--- src/rtl/tick_gen_pkg.sv ---
// tick_gen_pkg: shared constants and helpers for the tick_gen clock-enable generator.
// Default divisors assume a 50 MHz master clock.
package tick_gen_pkg;

  // Default channel divisors: 25 MHz pixel, ~381 Hz 7-segment scan, 60 Hz render.
  localparam int unsigned DIV_PIX    = 2;
  localparam int unsigned DIV_SEG    = 131072;
  localparam int unsigned DIV_RENDER = 833333;

  // Upper bound on channels. It matches the 3-bit channel-select field.
  localparam int TICK_GEN_MAX_CH = 8;
  localparam int CH_IDX_W        = 3;

  // Packed reset divisors for the default 3-channel, 32-bit build. Channel 0 is in the LSB slice.
  localparam logic [95:0] DIV_INIT_DEFAULT = {32'(DIV_RENDER), 32'(DIV_SEG), 32'(DIV_PIX)};

  // A load may target only channels that exist in this build.
  function automatic logic ch_valid(input logic [CH_IDX_W-1:0] ch, input int num_ch);
    return int'(ch) < num_ch;
  endfunction

endpackage

--- src/rtl/tick_gen_chan.sv ---
// tick_gen_chan: one divide-by-N channel. It produces a one-cycle tick enable and an optional
// 50%-duty level. The lvl flops exist only when TICK_GEN_LEVEL_EN is defined.
module tick_gen_chan
  import tick_gen_pkg::*;
#(
  parameter int               CNT_W   = 32,
  parameter logic [CNT_W-1:0] DIV_RST = CNT_W'(DIV_PIX)
) (
  input  logic             clk,
  input  logic             clr,
  input  logic             en,
  input  logic             sync,
  input  logic             ld,
  input  logic [CNT_W-1:0] load_div,
  output logic             tick,
  output logic             lvl
);

  logic [CNT_W-1:0] div;
  logic [CNT_W-1:0] cnt;
  logic             run;
  logic             wrap;

  // A divisor of 0 parks the channel. In that state div-1 is never consulted.
  assign run  = en && (div != '0);
  assign wrap = run && (cnt == div - CNT_W'(1));

  // Divisor, counter and tick register. Load and sync take precedence over counting.
  // NOTE: state flops use non-blocking assignments so that every flop samples pre-edge values.
  always_ff @(posedge clk or posedge clr) begin
    if (clr) begin
      div  <= DIV_RST;
      cnt  <= '0;
      tick <= 1'b0;
    end else if (ld) begin
      div  <= load_div;
      cnt  <= '0;
      tick <= 1'b0;
    end else if (sync) begin
      cnt  <= '0;
      tick <= 1'b0;
    end else if (wrap) begin
      cnt  <= '0;
      tick <= 1'b1;
    end else if (run) begin
      cnt  <= cnt + CNT_W'(1);
      tick <= 1'b0;
    end else begin
      tick <= 1'b0;
    end
  end

`ifdef TICK_GEN_LEVEL_EN
  // Square-wave level: it toggles on every wrap and restarts low on load or sync.
  always_ff @(posedge clk or posedge clr) begin
    if (clr) begin
      lvl <= 1'b0;
    end else if (ld || sync) begin
      lvl <= 1'b0;
    end else if (wrap) begin
      lvl <= ~lvl;
    end
  end
`else
  assign lvl = 1'b0;
`endif

endmodule

--- src/rtl/tick_gen.sv ---
// tick_gen: multi-channel clock-enable generator. All outputs stay on clk, and downstream logic
// qualifies its updates with tick[i]. Define TICK_GEN_LEVEL_EN to build the per-channel lvl outputs.
// Without that macro, lvl is constant 0.
module tick_gen
  import tick_gen_pkg::*;
#(
  parameter int                      NUM_CH   = 3,
  parameter int                      CNT_W    = 32,
  parameter logic [NUM_CH*CNT_W-1:0] DIV_INIT = DIV_INIT_DEFAULT
) (
  input  logic                clk,
  input  logic                clr,
  input  logic                en,
  input  logic                sync,
  input  logic                load,
  input  logic [CH_IDX_W-1:0] load_ch,
  input  logic [CNT_W-1:0]    load_div,
  output logic                load_ack,
  output logic [NUM_CH-1:0]   tick,
  output logic [NUM_CH-1:0]   lvl
);

  logic              load_ok;
  logic [NUM_CH-1:0] ld;

  // A load aimed at a channel that does not exist is dropped silently.
  assign load_ok = load && ch_valid(load_ch, NUM_CH);

  // Acknowledge pulse. It is raised on the same edge that applies the load.
  always_ff @(posedge clk or posedge clr) begin
    if (clr) begin
      load_ack <= 1'b0;
    end else begin
      load_ack <= load_ok;
    end
  end

  for (genvar i = 0; i < NUM_CH; i++) begin : g_ch
    assign ld[i] = load_ok && (load_ch == CH_IDX_W'(i));

    tick_gen_chan #(
      .CNT_W   (CNT_W),
      .DIV_RST (DIV_INIT[i*CNT_W +: CNT_W])
    ) u_chan (
      .clk      (clk),
      .clr      (clr),
      .en       (en),
      .sync     (sync),
      .ld       (ld[i]),
      .load_div (load_div),
      .tick     (tick[i]),
      .lvl      (lvl[i])
    );
  end

endmodule
--- config.mk ---
export PLATFORM = asap7
export DESIGN_NAME = tick_gen
export DESIGN_NICKNAME = d
export VERILOG_FILES = /design/src/rtl/tick_gen_pkg.sv /design/src/rtl/tick_gen_chan.sv /design/src/rtl/tick_gen.sv
export SDC_FILE = /design/constraint.sdc
export NUM_CORES = 1
export LEC_CHECK = 0
export ABC_AREA = 1
export BUFFER_PORTS_ARGS = -buffer_cell BUFx4_ASAP7_75t_R
export CORE_MARGIN = 1.5
export CORE_UTILIZATION = 55
export CORNER = TC
export DETAILED_ROUTE_END_ITERATION = 6
export PLACE_DENSITY_LB_ADDON = 0.3
export SYNTH_ARGS = -nofsm -noshare
export SYNTH_HDL_FRONTEND = slang
export SYNTH_HIERARCHICAL = 1
export SYNTH_MINIMUM_KEEP_SIZE = 0
export SYNTH_SLANG_ARGS = --single-unit
--- constraint.sdc ---
# times in ps, capacitances in fF
create_clock -name clk -period 420 [get_ports clk]
set_input_delay 84 -clock clk [delete_from_list [all_inputs] [get_ports clk]]
set_output_delay 84 -clock clk [all_outputs]
set_load 2 [all_outputs]
# ---- Yosys cells after proc, flatten, opt, wreduce, memory -nomap -nowiden
# Index checks and enable logic that the tools add are counted.
dict set report totals {
  reg_bits 196
  inputBits 40
  output_inout_bits 7
  word_cells 60
}
dict set report op_classes {
  addsub 6
  n_lt_le_gt_ge 1
  n_eq_ne 5
  n_mux 21
  n_reduce_logical 17
}
# operator n
set op_table {}
lappend op_table {{$mux W32} 12}
lappend op_table {{$add A32 B1 Y32 const B} 3}
lappend op_table {{$eq A32 B32 Y1} 3}
lappend op_table {{$reduce_bool A32 Y1} 3}
lappend op_table {{$sub A32 B1 Y32 const B} 3}
lappend op_table {{$reduce_bool A4 Y1} 3}
lappend op_table {{$logic_and A1 B1 Y1} 10}
lappend op_table {{$mux W1} 9}
lappend op_table {{$eq A3 B1 Y1 const B} 1}
lappend op_table {{$eq A3 B2 Y1 const B} 1}
lappend op_table {{$logic_not A3 Y1} 1}
lappend op_table {{$lt A3 B2 Y1 const B} 1}

# ---- Depth between registers and ports, before layout
# Gate-level depths: netlist of the first run.
dict set report logic_depth {
  depth_word 6
  ltp_mapped 16
  depth_no_buf 14
}

# ---- By module
# The synthesis of the first run kept the hierarchy.
# module instances cells_per_inst area_each_um2 seq_area_each_um2
set modules_own_cells {}
lappend modules_own_cells {tick_gen_chan 3 631 80.234 24.640}
lappend modules_own_cells {tick_gen 1 16 1.502 0.379}

# ---- Worst setup path after synthesis of the first run
# OpenSTA, ideal clock, no wires.
dict set report synth_path {
  kind {register -> register}
  from {reg g_ch[0].u_chan.div[1]}
  to {reg g_ch[0].u_chan.cnt[13]}
  setup_time_ps 27.8
  arrival_time_ps 371.7
  required_time_ps 392.2
  setup_slack_ps 20.5
  path_stages_with_launch 15
  path_buffers 1
  synth_period_minus_slack_ps 399.5
  path_cell_list {DFFASRHQNx1 -> NAND2x2 -> NOR2x2 -> NAND2x2 -> NOR2x1 -> NAND2x2 -> NOR2x1 -> NAND2x1 -> AOI21x1 -> NAND2x1 -> NOR2x1 -> NAND2x1 -> OAI21x1 -> BUFx6f -> AOI211x1}
}
dict set report synth_between {
  elab_chain_cells 6
  elab_cells_between_ends 9
  classes_between {add/sub: 1; eq/ne: 1; mux: 3; reduce/logical: 4}
}
# element line_no
set synth_rtl {}
lappend synth_rtl {{start: declaration} tick_gen_chan.sv:19} ;# logic [CNT_W-1:0] div;
lappend synth_rtl {{start signal: assignment} tick_gen_chan.sv:36} ;# div <= load_div;
lappend synth_rtl {{$sub A32 B1 Y32 / $reduce_bool A32 Y1 (equally long branches)} {tick_gen_chan.sv:26, tick_gen_chan.sv:25}}
lappend synth_rtl {{$eq A32 B32 Y1 / $logic_and A1 B1 Y1 (equally long branches)} {tick_gen_chan.sv:26, tick_gen_chan.sv:25}}
lappend synth_rtl {{$logic_and A1 B1 Y1} tick_gen_chan.sv:26} ;# assign wrap = run && (cnt == div - CNT_W'(1));
lappend synth_rtl {{$mux W32} tick_gen_chan.sv:42} ;# end else if (wrap) begin
lappend synth_rtl {{$mux W32} tick_gen_chan.sv:39} ;# end else if (sync) begin
lappend synth_rtl {{$mux W32} tick_gen_chan.sv:35} ;# end else if (ld) begin
lappend synth_rtl {{end signal: assignment} tick_gen_chan.sv:46} ;# cnt <= cnt + CNT_W'(1);
lappend synth_rtl {{end: declaration} tick_gen_chan.sv:20} ;# logic [CNT_W-1:0] cnt;
# Parallel ways exist; a longest one is shown, timed or not.
# A chain may end at the register's enable or synchronous reset.

# ---- Worst setup path in the final report of the first run
dict set report layout_path {
  from {reg g_ch[2].u_chan.div[4]}
  to {reg g_ch[2].u_chan.cnt[5]}
}
dict set report layout_between {
  elab_chain_cells 6
  elab_cells_between_ends 9
  classes_between {add/sub: 1; eq/ne: 1; mux: 3; reduce/logical: 4}
}
# element line_no
set layout_rtl {}
lappend layout_rtl {{start: declaration} tick_gen_chan.sv:19}
lappend layout_rtl {{start signal: assignment} tick_gen_chan.sv:36}
lappend layout_rtl {{$sub A32 B1 Y32 / $reduce_bool A32 Y1 (equally long branches)} {tick_gen_chan.sv:26, tick_gen_chan.sv:25}}
lappend layout_rtl {{$eq A32 B32 Y1 / $logic_and A1 B1 Y1 (equally long branches)} {tick_gen_chan.sv:26, tick_gen_chan.sv:25}}
lappend layout_rtl {{$logic_and A1 B1 Y1} tick_gen_chan.sv:26}
lappend layout_rtl {{$mux W32} tick_gen_chan.sv:42}
lappend layout_rtl {{$mux W32} tick_gen_chan.sv:39}
lappend layout_rtl {{$mux W32} tick_gen_chan.sv:35}
lappend layout_rtl {{end signal: assignment} tick_gen_chan.sv:46}
lappend layout_rtl {{end: declaration} tick_gen_chan.sv:20}
# Parallel ways exist; a longest one is shown, timed or not.

==> qor.yml, run 1 <==
outcome:
  status: "finished clean"
floorplanning:
  dieArea_sq_um: 575
  pin_count: 47
  rows: 77
  core-area_sq_um: 436
  die_w_microns: 24.0
  initial_core_util: 0.556
  fp.dieH_microns: 24.0
logic_synthesis:
  synth.avg_cell_area_sq_um: 0.127
  synth.largest_area_cell: "DFFASRHQNx1"
  ys_warn_count: 35
  syn_inst: 1909
  synth_top_area_frac: 0.307
  yosys-top-cells-area: "DFFASRHQNx1 (31%), NOR2x1 (15%), NAND2x1 (10%)"
  synth_area_sq_um: 242
  synth-async-reset-ratio: 1.00
  dominantRegCellSynth: "DFFASRHQNx1"
  synth_seq_cells: 196
  ys_types: 36
  yosysSeqAreaShare: 0.307
clocking:
  clock-root-buffer: "BUFx4"
  cts_made_buffers: 17
  clockBufferDepth: 2
  htreeDepth: 4
  cts_tree: "built"
  cts.sinks: 196
  clk_pin_slew_worst_paths_ps: 18
  clk_latency_ps: 94
placement:
  gp_congestion: 0.605
  post-place-cells: 2335
  port_buffers: 43
  post_dp_cell_area_sq_um: 263
  dpl.hpwl_microns: 4200
  place_ws_ps: 0.353
sta:
  setup_ws_ps: 7.65
  layout_worst_path_cycle_share: 0.982
  hold_viol: 0
  maxSlewHeadroom: 0.263
  fmax_mhz: 2430
  layout_min_cycle_time_ps: 412
  setup_tns_ps: 0
  hold_slack_ps: 18.4
  tightest_slew_ps: 236
  slew_viol_final: 0
  setup_viol: 0
  rsz0062_at_grt: "yes"
  final.setup_skew_ps: 6.48
grt:
  grt_pass1_wl_microns: 7920
  grt_max_degree: 65
  grt-ovfl-total: 0
  grt_pass1_vias: 15252
  grtUsageTotal: 0.107
setup_path:
  crit_type: "flop to flop"
  worstPathMaxFanout: 16
  start_kind: "flop"
  critPathCaptureType: "flop"
  critPathRequiredTime_ps: 490
  critPathArrivalTime_ps: 482
cells_and_area:
  layout_commonest_cell: "NOR2x1"
  layout_common_cells: "NOR2x1 (399), NAND2x1 (273), INVx1 (208), DFFASRHQNx1 (196), TIEHIx1 (196)"
  layout-drive-gt1-share: 0.234
  insertedDiodeCount: 0
  areaGrowthSynthToFinish_pct: 14.0
  fin_cells: 2436
  fin_util: 0.634
  fillers: 2302
  nets: 2309
  stdcell_area_sq_um: 276
pwr:
  leakagePower_nw: 187
  power_mw: 1.93
  ir_worst_vdd_mv: 4.32
  p_per_area_nw_per_um2: 6980
routing:
  wirelength_microns: 5150
  wl_per_cell_microns: 2.11
  vias_per_cell: 6.98
  drtIter0Drc: 294
  post-route-drc-count: 0
  first_pass_iters: 4
  num_vias: 17013
  ant_nets: 0
worst_hold_path:
  hold_path_class: "primary input to asynchronous set/reset pin"
run:
  drv_cap: 0
[worst max-delay path, cell delays in order, from the launching register on]
cell and delay [ps]:
DFFASRHQNx1 80, NAND2x1 30, NOR2x1 18, NAND2x1 27
NOR2x1 31, XOR2x2 34, NOR2x1 12, NOR2x1 14
NAND3x1 21, NOR2x1 27, NAND2x1 18, OAI21x1 15
BUFx6f 28, AOI211x1 20
[where the power goes]
group | internal, mW | total [mW] | switching [mW]
logic | 0.410 | 0.912 | 0.501
registers | 0.474 | 0.567 | 0.0927
clock network | 0.235 | 0.448 | 0.214
[sequential cells by signal, indices dropped and copies added, names as in the netlist]
signal            count
g_ch.u_chan/cnt      96
g_ch.u_chan/div      96
g_ch.u_chan/tick      3
load_ack              1
[cells by family (layout without fill, tap and decap cells)]
family	Yosys count	count (layout)	synth area share
flops	196	196	0.307
compound gates	270	270	0.120
buf+inv	269	450	0.0597
other cells	7	199	0.00126
simple gates	999	999	0.401
xor+xnor	168	168	0.112
[cell type report]
type / count / area, sq um / area share
tap: 154 / 4.49 / 0.0163
timing repair buffer: 203 / 18.8 / 0.0682
tie: 199 / 8.70 / 0.0315
clock buffer: 25 / 4.65 / 0.0168
sequential: 196 / 74.3 / 0.269
multi-input combinational: 1437 / 155 / 0.560
clock inverter: 7 / 0.919 / 0.00333
inverter: 215 / 9.68 / 0.0351
[per-layer routing]
layer | wire length, microns | track usage | vias to the layer above
M6 | 0 | 0 | 0
M4 | 535 | 0.0229 | 50
M3 | 2650 | 0.224 | 921
M2 | 1900 | 0.254 | 9492
M7 | 0 | 0 | -
M5 | 59 | 0.0185 | 0
M1 | - | - | 6550
[Yosys cell counts, types with 12 or more instances]
library cell	number
OAI21x1	72
AND2x2	52
AND4x1	33
NAND3x1	48
DFFASRHQNx1	196
NOR3x1	33
XOR2x2	114
OAI22x1	12
NAND2x2	19
AOI211x1	12
NOR2x2	18
OR3x1	21
AND3x1	63
NOR2x1	409
BUFx2	36
AO21x1	117
XNOR2x2	48
NAND2x1	279
OA21x2	12
AOI21x1	39
INVx1	211
[what timing repair did]
item,4_1_cts,5_1_grt
endpoints found under the setup margin,2,61
resized for setup,0,23
pin swaps,0,32
hold buffers,1,0
endpoints found under the hold margin,1,0
setup buffers,2,66
[path summary, 6_finish.rpt]
kind                                  startpoint                     end  slack (ps)  cells past startpoint
hold reg to reg            g_ch[2].u_chan/cnt[3]   g_ch[2].u_chan/cnt[3]          72                      2
max in group asynchronous                    clr     g_ch[2].u_chan/tick         253                      4
min in group clk                    load_div[23]  g_ch[0].u_chan/div[23]          21                      2
setup / recovery           g_ch[2].u_chan/div[4]   g_ch[2].u_chan/cnt[5]           8                     13
setup reg to reg           g_ch[2].u_chan/div[4]   g_ch[2].u_chan/cnt[5]           8                     13
hold / removal                               clr                load_ack          18                      3
(Power assumes the default switching activity.)
==> run 2: changes to the inputs <==
--- a/config.mk
+++ b/config.mk
@@ -5,7 +5,6 @@
 export SDC_FILE = /design/constraint.sdc
 export NUM_CORES = 1
 export LEC_CHECK = 0
-export ABC_AREA = 1
 export BUFFER_PORTS_ARGS = -buffer_cell BUFx4_ASAP7_75t_R
 export CORE_MARGIN = 1.5
 export CORE_UTILIZATION = 55
==> qor.yml, run 2 <==
outcome:
  status: "finished clean"  # unchanged
sta:
  hold_viol: 0  # unchanged
  layout_min_cycle_time_ps: 420  # was 412 ps
  rsz0062_at_grt: "yes"  # unchanged
  slew_viol_final: 0  # unchanged
  layout_worst_path_cycle_share: 1.00  # was 0.982
  maxSlewHeadroom: 0.431  # was 0.263
  setup_tns_ps: 0  # unchanged
  setup_viol: 0  # unchanged
  final.setup_skew_ps: 6.84  # was 6.48 ps
  setup_ws_ps: 0.167  # was 7.65 ps
  fmax_mhz: 2380  # was 2430 MHz
  tightest_slew_ps: 182  # was 236 ps
logic_synthesis:
  synth.avg_cell_area_sq_um: 0.149  # was 0.127 sq um
  synth_top_area_frac: 0.397  # was 0.307
  yosys-top-cells-area: "DFFASRHQNx1 (40%), XNOR2x2 (9.8%), OA21x2 (6.2%)"  # was DFFASRHQNx1 (31%), NOR2x1 (15%), NAND2x1 (10%)
  synth.most_common_cell: "DFFASRHQNx1"  # was NOR2x1
  synth_common_cells: "DFFASRHQNx1 (196), OA21x2 (114), XNOR2x2 (114), AND3x1 (105), NAND2x1 (105)"  # was NOR2x1 (409), NAND2x1 (279), INVx1 (211), DFFASRHQNx1 (196), AO21x1 (117)
  dominantRegCellSynth: "DFFASRHQNx1"  # unchanged
  synth_area_sq_um: 187  # was 242 sq um
  yosysSeqAreaShare: 0.397  # was 0.307
  synth_seq_cells: 196  # unchanged
  synth.largest_area_cell: "DFFASRHQNx1"  # unchanged
  ys_types: 36  # unchanged
  ys_warn_count: 35  # unchanged
  syn_inst: 1253  # was 1909
  synth-async-reset-ratio: 1.00  # unchanged
routing:
  wirelength_microns: 4080  # was 5150 microns
  num_vias: 13745  # was 17013
  vias_per_cell: 7.64  # was 6.98
  drtIter0Drc: 322  # was 294
  top_layer: "M5"  # unchanged
  m4WireLength_microns: 526  # was 535 microns
  dr_wl_m3_microns: 2050  # was 2650 microns
  post-route-drc-count: 0  # unchanged
  routedLengthm2_microns: 1460  # was 1900 microns
  ant_nets: 0  # unchanged
  first_pass_iters: 4  # unchanged
  wl_per_cell_microns: 2.27  # was 2.11 microns
floorplanning:
  rows: 67  # was 77
  fp.dieH_microns: 21.4  # was 24.0 microns
  die_w_microns: 21.4  # was 24.0 microns
  initial_core_util: 0.561  # was 0.556
  dieArea_sq_um: 460  # was 575 sq um
  core-area_sq_um: 333  # was 436 sq um
  pin_count: 47  # unchanged
cells_and_area:
  layout-drive-gt1-share: 0.405  # was 0.234
  layout_common_cells: "DFFASRHQNx1 (196), TIEHIx1 (196), BUFx3 (187), OA21x2 (114), XNOR2x2 (114)"  # was NOR2x1 (399), NAND2x1 (273), INVx1 (208), DFFASRHQNx1 (196), TIEHIx1 (196)
  nets: 1693  # was 2309
  insertedDiodeCount: 0  # unchanged
  fin_util: 0.674  # was 0.634
  reg.largest.list: "g_ch.u_chan/cnt: 96 flops, g_ch.u_chan/div: 96 flops, g_ch.u_chan/tick: 3 flops"  # unchanged
  fin_cells: 1800  # was 2436
  areaGrowthSynthToFinish_pct: 20.0  # was 14.0%
setup_path:
  start_kind: "flop"  # unchanged
  critPathCaptureType: "flop"  # unchanged
  worstPathMaxFanout: 7  # was 16
  max_stage_delay_ps: 71  # was 80 ps
  cp_top_family: "simple AND/OR/NAND/NOR gates"  # unchanged
  crit_type: "flop to flop"  # unchanged
  timing.critical_path.buf_inv: 4  # was 1
  crit_slowest_cell: "DFFASRHQNx1"  # unchanged
  critPathRequiredTime_ps: 489  # was 490 ps
  crit_chain: "AND4x1 -> AND4x2 -> BUFx3 -> BUFx3 -> AOI21x1 -> OR4x1 -> OR5x1 -> OR4x1 -> BUFx6f -> OR3x1 -> INVx1"  # was NAND2x1 -> NOR2x1 -> NAND2x1 -> NOR2x1 -> XOR2x2 -> NOR2x1 -> NOR2x1 -> NAND3x1 -> NOR2x1 -> NAND2x1 -> OAI21x1 -> BUFx6f -> AOI211x1
  critPathArrivalTime_ps: 489  # was 482 ps
clocking:
  clk_latency_ps: 89  # was 94 ps
  cts.sinks: 196  # unchanged
  clk_pin_slew_worst_paths_ps: 21  # was 18 ps
  clockBufferDepth: 2  # unchanged
  cts_made_buffers: 17  # unchanged
  clock-root-buffer: "BUFx4"  # unchanged
  cts_tree: "built"  # unchanged
  htreeDepth: 4  # unchanged
placement:
  place_ws_ps: 3.42  # was 0.353 ps
  gp_congestion: 0.594  # was 0.605
  port_buffers: 43  # unchanged
  dpl.hpwl_microns: 3180  # was 4200 microns
  post-place-cells: 1730  # was 2335
pwr:
  ir_worst_vdd_mv: 3.19  # was 4.32 mV
  leakagePower_nw: 180  # was 187 nW
  p_per_area_nw_per_um2: 6410  # was 6980 nW/um^2
  power_mw: 1.44  # was 1.93 mW
grt:
  grtUsageTotal: 0.107  # about the same
  grt-ovfl-total: 0  # unchanged
  grt_pass1_wl_microns: 6320  # was 7920 microns
  grt_max_degree: 38  # was 65
  grt_pass1_vias: 12140  # was 15252
run:
  drv_cap: 0  # unchanged
worst_hold_path:
  hold_path_class: "primary input to asynchronous set/reset pin"  # unchanged
[run 2: cell count changes after synthesis, moves of 66 or more]
cell	change
AO21x1	-84
INVx1	-146
NAND2x1	-174
NOR2x1	-391
OA21x2	+102
XNOR2x2	+66
[run 2: layout make-up]
type,instances,area (sq um)
Tap cell,134,3.91
Clock buffer,19,3.72
Clock inverter,13,2.46
Timing Repair Buffer,255,24.3
Fill cell,1621,109
Sequential cell,196,74.3
Tie cell,199,8.70
Multi-Input combinational cell,916,104
Inverter,68,3.11
[run 2: layer usage]
metal  track usage  up-vias
M1               -     5042
M2           0.262     7682
M3           0.217      976
M4          0.0255       45
M5          0.0141        0
M6               0        0
M7               0        -
[run 2: logic make-up (layout without fill, tap and decap cells)]
family | count (synthesis) | count (layout) | share of synthesized area
and+or+nand+nor | 510 | 510 | 0.271
AOI/OAI and AO/OA | 238 | 238 | 0.141
DFF | 196 | 196 | 0.397
xor gates and xnor gates | 165 | 165 | 0.142
buffers and inverters | 134 | 355 | 0.0458
other | 7 | 199 | 0.00164
adders and majority gates | 3 | 3 | 0.00211
[run 2: path summary, 6_finish.rpt]
| check | startpoint | end | slack, ps | cells after the start |
|---|---|---|---|---|
| max in group asynchronous | clr | g_ch[0].u_chan/div[10] | 237 | 4 |
| setup / recovery | g_ch[2].u_chan/div[11] | g_ch[2].u_chan/tick | 0.2 | 11 |
| hold reg to reg | g_ch[2].u_chan/div[6] | g_ch[2].u_chan/div[6] | 78 | 2 |
| min in group clk | load_div[18] | g_ch[2].u_chan/div[18] | 26 | 2 |
| setup reg to reg | g_ch[2].u_chan/div[11] | g_ch[2].u_chan/tick | 0.2 | 11 |
| hold / removal | clr | load_ack | 20 | 3 |
[run 2: worst register-to-register path: cells and delay by family (launching register included)]
kind | cells | stage delay [ps]
buffers and inverters | 4 | 75
AO/OA/AOI/OAI | 1 | 10
flip-flops | 1 | 71
AND/OR/NAND/NOR | 6 | 244
[run 2: repair_timing]
| action | CTS | global route |
|---|---|---|
| hold endpoints to repair | 0 | 1 |
| setup buffers | 1 | 35 |
| gates resized for setup | 3 | 12 |
| gates cloned | 0 | 1 |
| pin swaps | 0 | 11 |
| hold buffers | 0 | 1 |
| setup endpoints to repair | 10 | 67 |
[run 2: power breakdown]
part           total, mW  internal, mW  switching [mW]
clock network      0.442         0.207           0.236
logic              0.466         0.260           0.206
registers          0.531         0.472          0.0592
[run 2: metrics by stage]
| stage | hold WS (ps) | cell area [sq um] |
|---|---|---|
| 2_1_floorplan | 66.4 | 196 |
| 3_3_place_gp | 76.1 | 215 |
| 5_1_grt | 14.4 | 224 |
| 4_1_cts | 0.269 | 221 |
| 3_5_place_dp | 77.4 | 215 |
| 6_report | 20.4 | 224 |
==> run 3: changes to the inputs <==
==> constraint.sdc (replaced) <==
# times in ps, capacitances in fF
create_clock -name clk -period 510 [get_ports clk]
set_input_delay 102 -clock clk [delete_from_list [all_inputs] [get_ports clk]]
set_output_delay 102 -clock clk [all_outputs]
set_load 2 [all_outputs]
==> qor.yml, run 3 (synthesis gave the netlist of run 2 again) <==
outcome:
  status: "finished clean"  # unchanged
sta:
  tightest_slew_ps: 247  # was 182 ps
  hold_slack_ps: 18.0  # was 20.4 ps
  final.setup_skew_ps: 9.23  # was 6.84 ps
  layout_worst_path_cycle_share: 0.942  # was 1.00
  setup_tns_ps: 0  # unchanged
  slew_viol_final: 0  # unchanged
  hold_viol: 0  # unchanged
  maxSlewHeadroom: 0.230  # was 0.431
  layout_min_cycle_time_ps: 481  # was 420 ps
  rsz0062_at_grt: "no"  # was yes
  fmax_mhz: 2080  # was 2380 MHz
  setup_viol: 0  # unchanged
setup_path:
  critPathRequiredTime_ps: 580  # was 489 ps
  max_stage_delay_ps: 81  # was 71 ps
  cp_top_family: "simple AND/OR/NAND/NOR gates"  # unchanged
  r2r_cells: 9  # was 11
  crit_type: "flop to flop"  # unchanged
  start_kind: "flop"  # unchanged
  crit_slowest_cell: "DFFASRHQNx1"  # unchanged
  crit_chain: "AND3x1 -> AND4x1 -> XNOR2x2 -> OR4x1 -> OR5x1 -> OR4x1 -> BUFx3 -> OR3x1 -> INVx1"  # was AND4x1 -> AND4x2 -> BUFx3 -> BUFx3 -> AOI21x1 -> OR4x1 -> OR5x1 -> OR4x1 -> BUFx6f -> OR3x1 -> INVx1
  regToRegEndpoint: "g_ch[1].u_chan/tick"  # was g_ch[2].u_chan/tick
  r2r_setup_slack_ps: 29  # was 0.2 ps
  worstPathMaxFanout: 14  # was 7
  cp.depth: 9  # was 11
  regToRegStartpoint: "g_ch[1].u_chan/div[5]"  # was g_ch[2].u_chan/div[11]
  cp-endpoint: "g_ch[1].u_chan/tick"  # was g_ch[2].u_chan/tick
  critPathArrivalTime_ps: 551  # was 489 ps
  timing.critical_path.buf_inv: 2  # was 4
  critPathCaptureType: "flop"  # unchanged
  cp-startpoint: "g_ch[1].u_chan/div[5]"  # was g_ch[2].u_chan/div[11]
  crit_path_frequent_cell: "OR4x1"
clocking:
  htreeDepth: 4  # unchanged
  ctsHoldBuffers: 0  # unchanged
  cts_made_buffers: 17  # unchanged
  cts_tree: "built"  # unchanged
  clock-root-buffer: "BUFx4"  # unchanged
  cts_resized: 0  # was 3
  clockBufferDepth: 2  # unchanged
  cts_setup_buffers: 0  # was 1
  clk_pin_slew_worst_paths_ps: 25  # was 21 ps
  cts.sinks: 196  # unchanged
  clk_latency_ps: 93  # was 89 ps
cells_and_area:
  layout-drive-gt1-share: 0.325  # was 0.405
  areaGrowthSynthToFinish_pct: 11.3  # was 20.0%
  nets: 1512  # was 1693
  reg.largest.list: "g_ch.u_chan/cnt: 96 flops, g_ch.u_chan/div: 96 flops, g_ch.u_chan/tick: 3 flops"  # unchanged
  fillers: 1705  # was 1621
  fin_util: 0.625  # was 0.674
  layout_common_cells: "DFFASRHQNx1 (196), TIEHIx1 (196), OA21x2 (114), XNOR2x2 (114)"  # was DFFASRHQNx1 (196), TIEHIx1 (196), BUFx3 (187), OA21x2 (114), XNOR2x2 (114)
  stdcell_area_sq_um: 208  # was 224 sq um
  insertedDiodeCount: 0  # unchanged
floorplanning:
  die_w_microns: 21.4  # unchanged
  rows: 67  # unchanged
  dieArea_sq_um: 460  # unchanged
  pin_count: 47  # unchanged
  core-area_sq_um: 333  # unchanged
  initial_core_util: 0.561  # unchanged
  fp.dieH_microns: 21.4  # unchanged
pwr:
  p_sw_frac: 0.364  # was 0.348
  leakagePower_nw: 149  # was 180 nW
  p_per_area_nw_per_um2: 5410  # was 6410 nW/um^2
  clkPwrFrac: 0.330  # was 0.307
  p_seq_frac: 0.414  # was 0.369
  ir_worst_vdd_mv: 2.86  # was 3.19 mV
  pwr-share-comb: 0.256  # was 0.324
  power_mw: 1.13  # was 1.44 mW
  p_sw_uw: 410  # was 501 uW
  internal_power_uw: 716  # was 939 uW
routing:
  vias_per_cell: 8.09  # was 7.64
  num_vias: 13097  # was 13745
  wirelength_microns: 4030  # was 4080 microns
  first_pass_iters: 4  # unchanged
  wl_per_cell_microns: 2.49  # was 2.27 microns
  post-route-drc-count: 0  # unchanged
  drtIter0Drc: 382  # was 322
  ant_nets: 0  # unchanged
worst_hold_path:
  hold_path_class: "primary input to asynchronous set/reset pin"  # unchanged
run:
  drv_cap: 0  # unchanged
placement:
  dpl.hpwl_microns: 3090  # was 3180 microns
  post_dp_cell_area_sq_um: 201  # was 215 sq um
  port_buffers: 43  # unchanged
  gp_congestion: 0.583  # was 0.594
grt:
  grtUsageTotal: 0.104  # was 0.107
  grt_pass1_wl_microns: 6150  # was 6320 microns
  grt_pass1_vias: 11439  # was 12140
  grt-ovfl-total: 0  # unchanged
  grt_max_degree: 44  # was 38
-- run 3: per-stage QoR --
stage / setup slack, ps / cells
after floorplan: 64.2 / 1445
after global placement: 48.4 / 1587
after detailed placement: 44.6 / 1587
after CTS: 37.1 / 1619
after global routing: 24.1 / 1619
final: 29.4 / 1619
-- run 3: power groups by stage --
| stage | sequential (mW) | clock [mW] | combinational (mW) |
|---|---|---|---|
| finish | 0.466 | 0.372 | 0.288 |
| global route | 0.470 | 0.386 | 0.300 |
| CTS | 0.465 | 0.371 | 0.286 |
| detailed placement | 0.474 | 0 | 0.285 |
| global placement | 0.474 | 0 | 0.281 |
| floorplan | 0.455 | 0 | 0.259 |
-- run 3: worst min-delay path by stage --
stage / start / cells past startpoint / slack [ps] / end
after floorplan: g_ch[0].u_chan/div[31] / 2 / 72 / g_ch[0].u_chan/div[31]
after global placement: g_ch[0].u_chan/div[31] / 2 / 74 / g_ch[0].u_chan/div[31]
after detailed placement: g_ch[0].u_chan/div[31] / 2 / 74 / g_ch[0].u_chan/div[31]
after CTS: clr / 2 / 17 / load_ack
after global routing: clr / 2 / 12 / load_ack
final: clr / 2 / 18 / load_ack
-- run 3: area by class of cell --
| class | count | area [sq um] | share of cell area |
|---|---|---|---|
| multi-input cells | 916 | 104 | 0.499 |
| flip-flops and latches | 196 | 74.3 | 0.357 |
| tie cells | 199 | 8.70 | 0.0418 |
| repair buffers | 74 | 7.33 | 0.0352 |
| well taps | 134 | 3.91 | 0.0188 |
| clock buffers | 18 | 3.54 | 0.0170 |
| clock inverters | 14 | 3.43 | 0.0165 |
| inverters | 68 | 3.11 | 0.0149 |
-- run 3: per-layer routing --
| metal | share of wire | global-route usage | wire [microns] | up-vias |
|---|---|---|---|---|
| M7 | 0 | 0 | 0 | - |
| M6 | 0 | 0 | 0 | 0 |
| M5 | 0.021 | 0.0186 | 84 | 2 |
| M4 | 0.11 | 0.0292 | 452 | 82 |
| M3 | 0.52 | 0.220 | 2100 | 853 |
| M2 | 0.34 | 0.240 | 1390 | 7480 |
| M1 | - | - | - | 4680 |
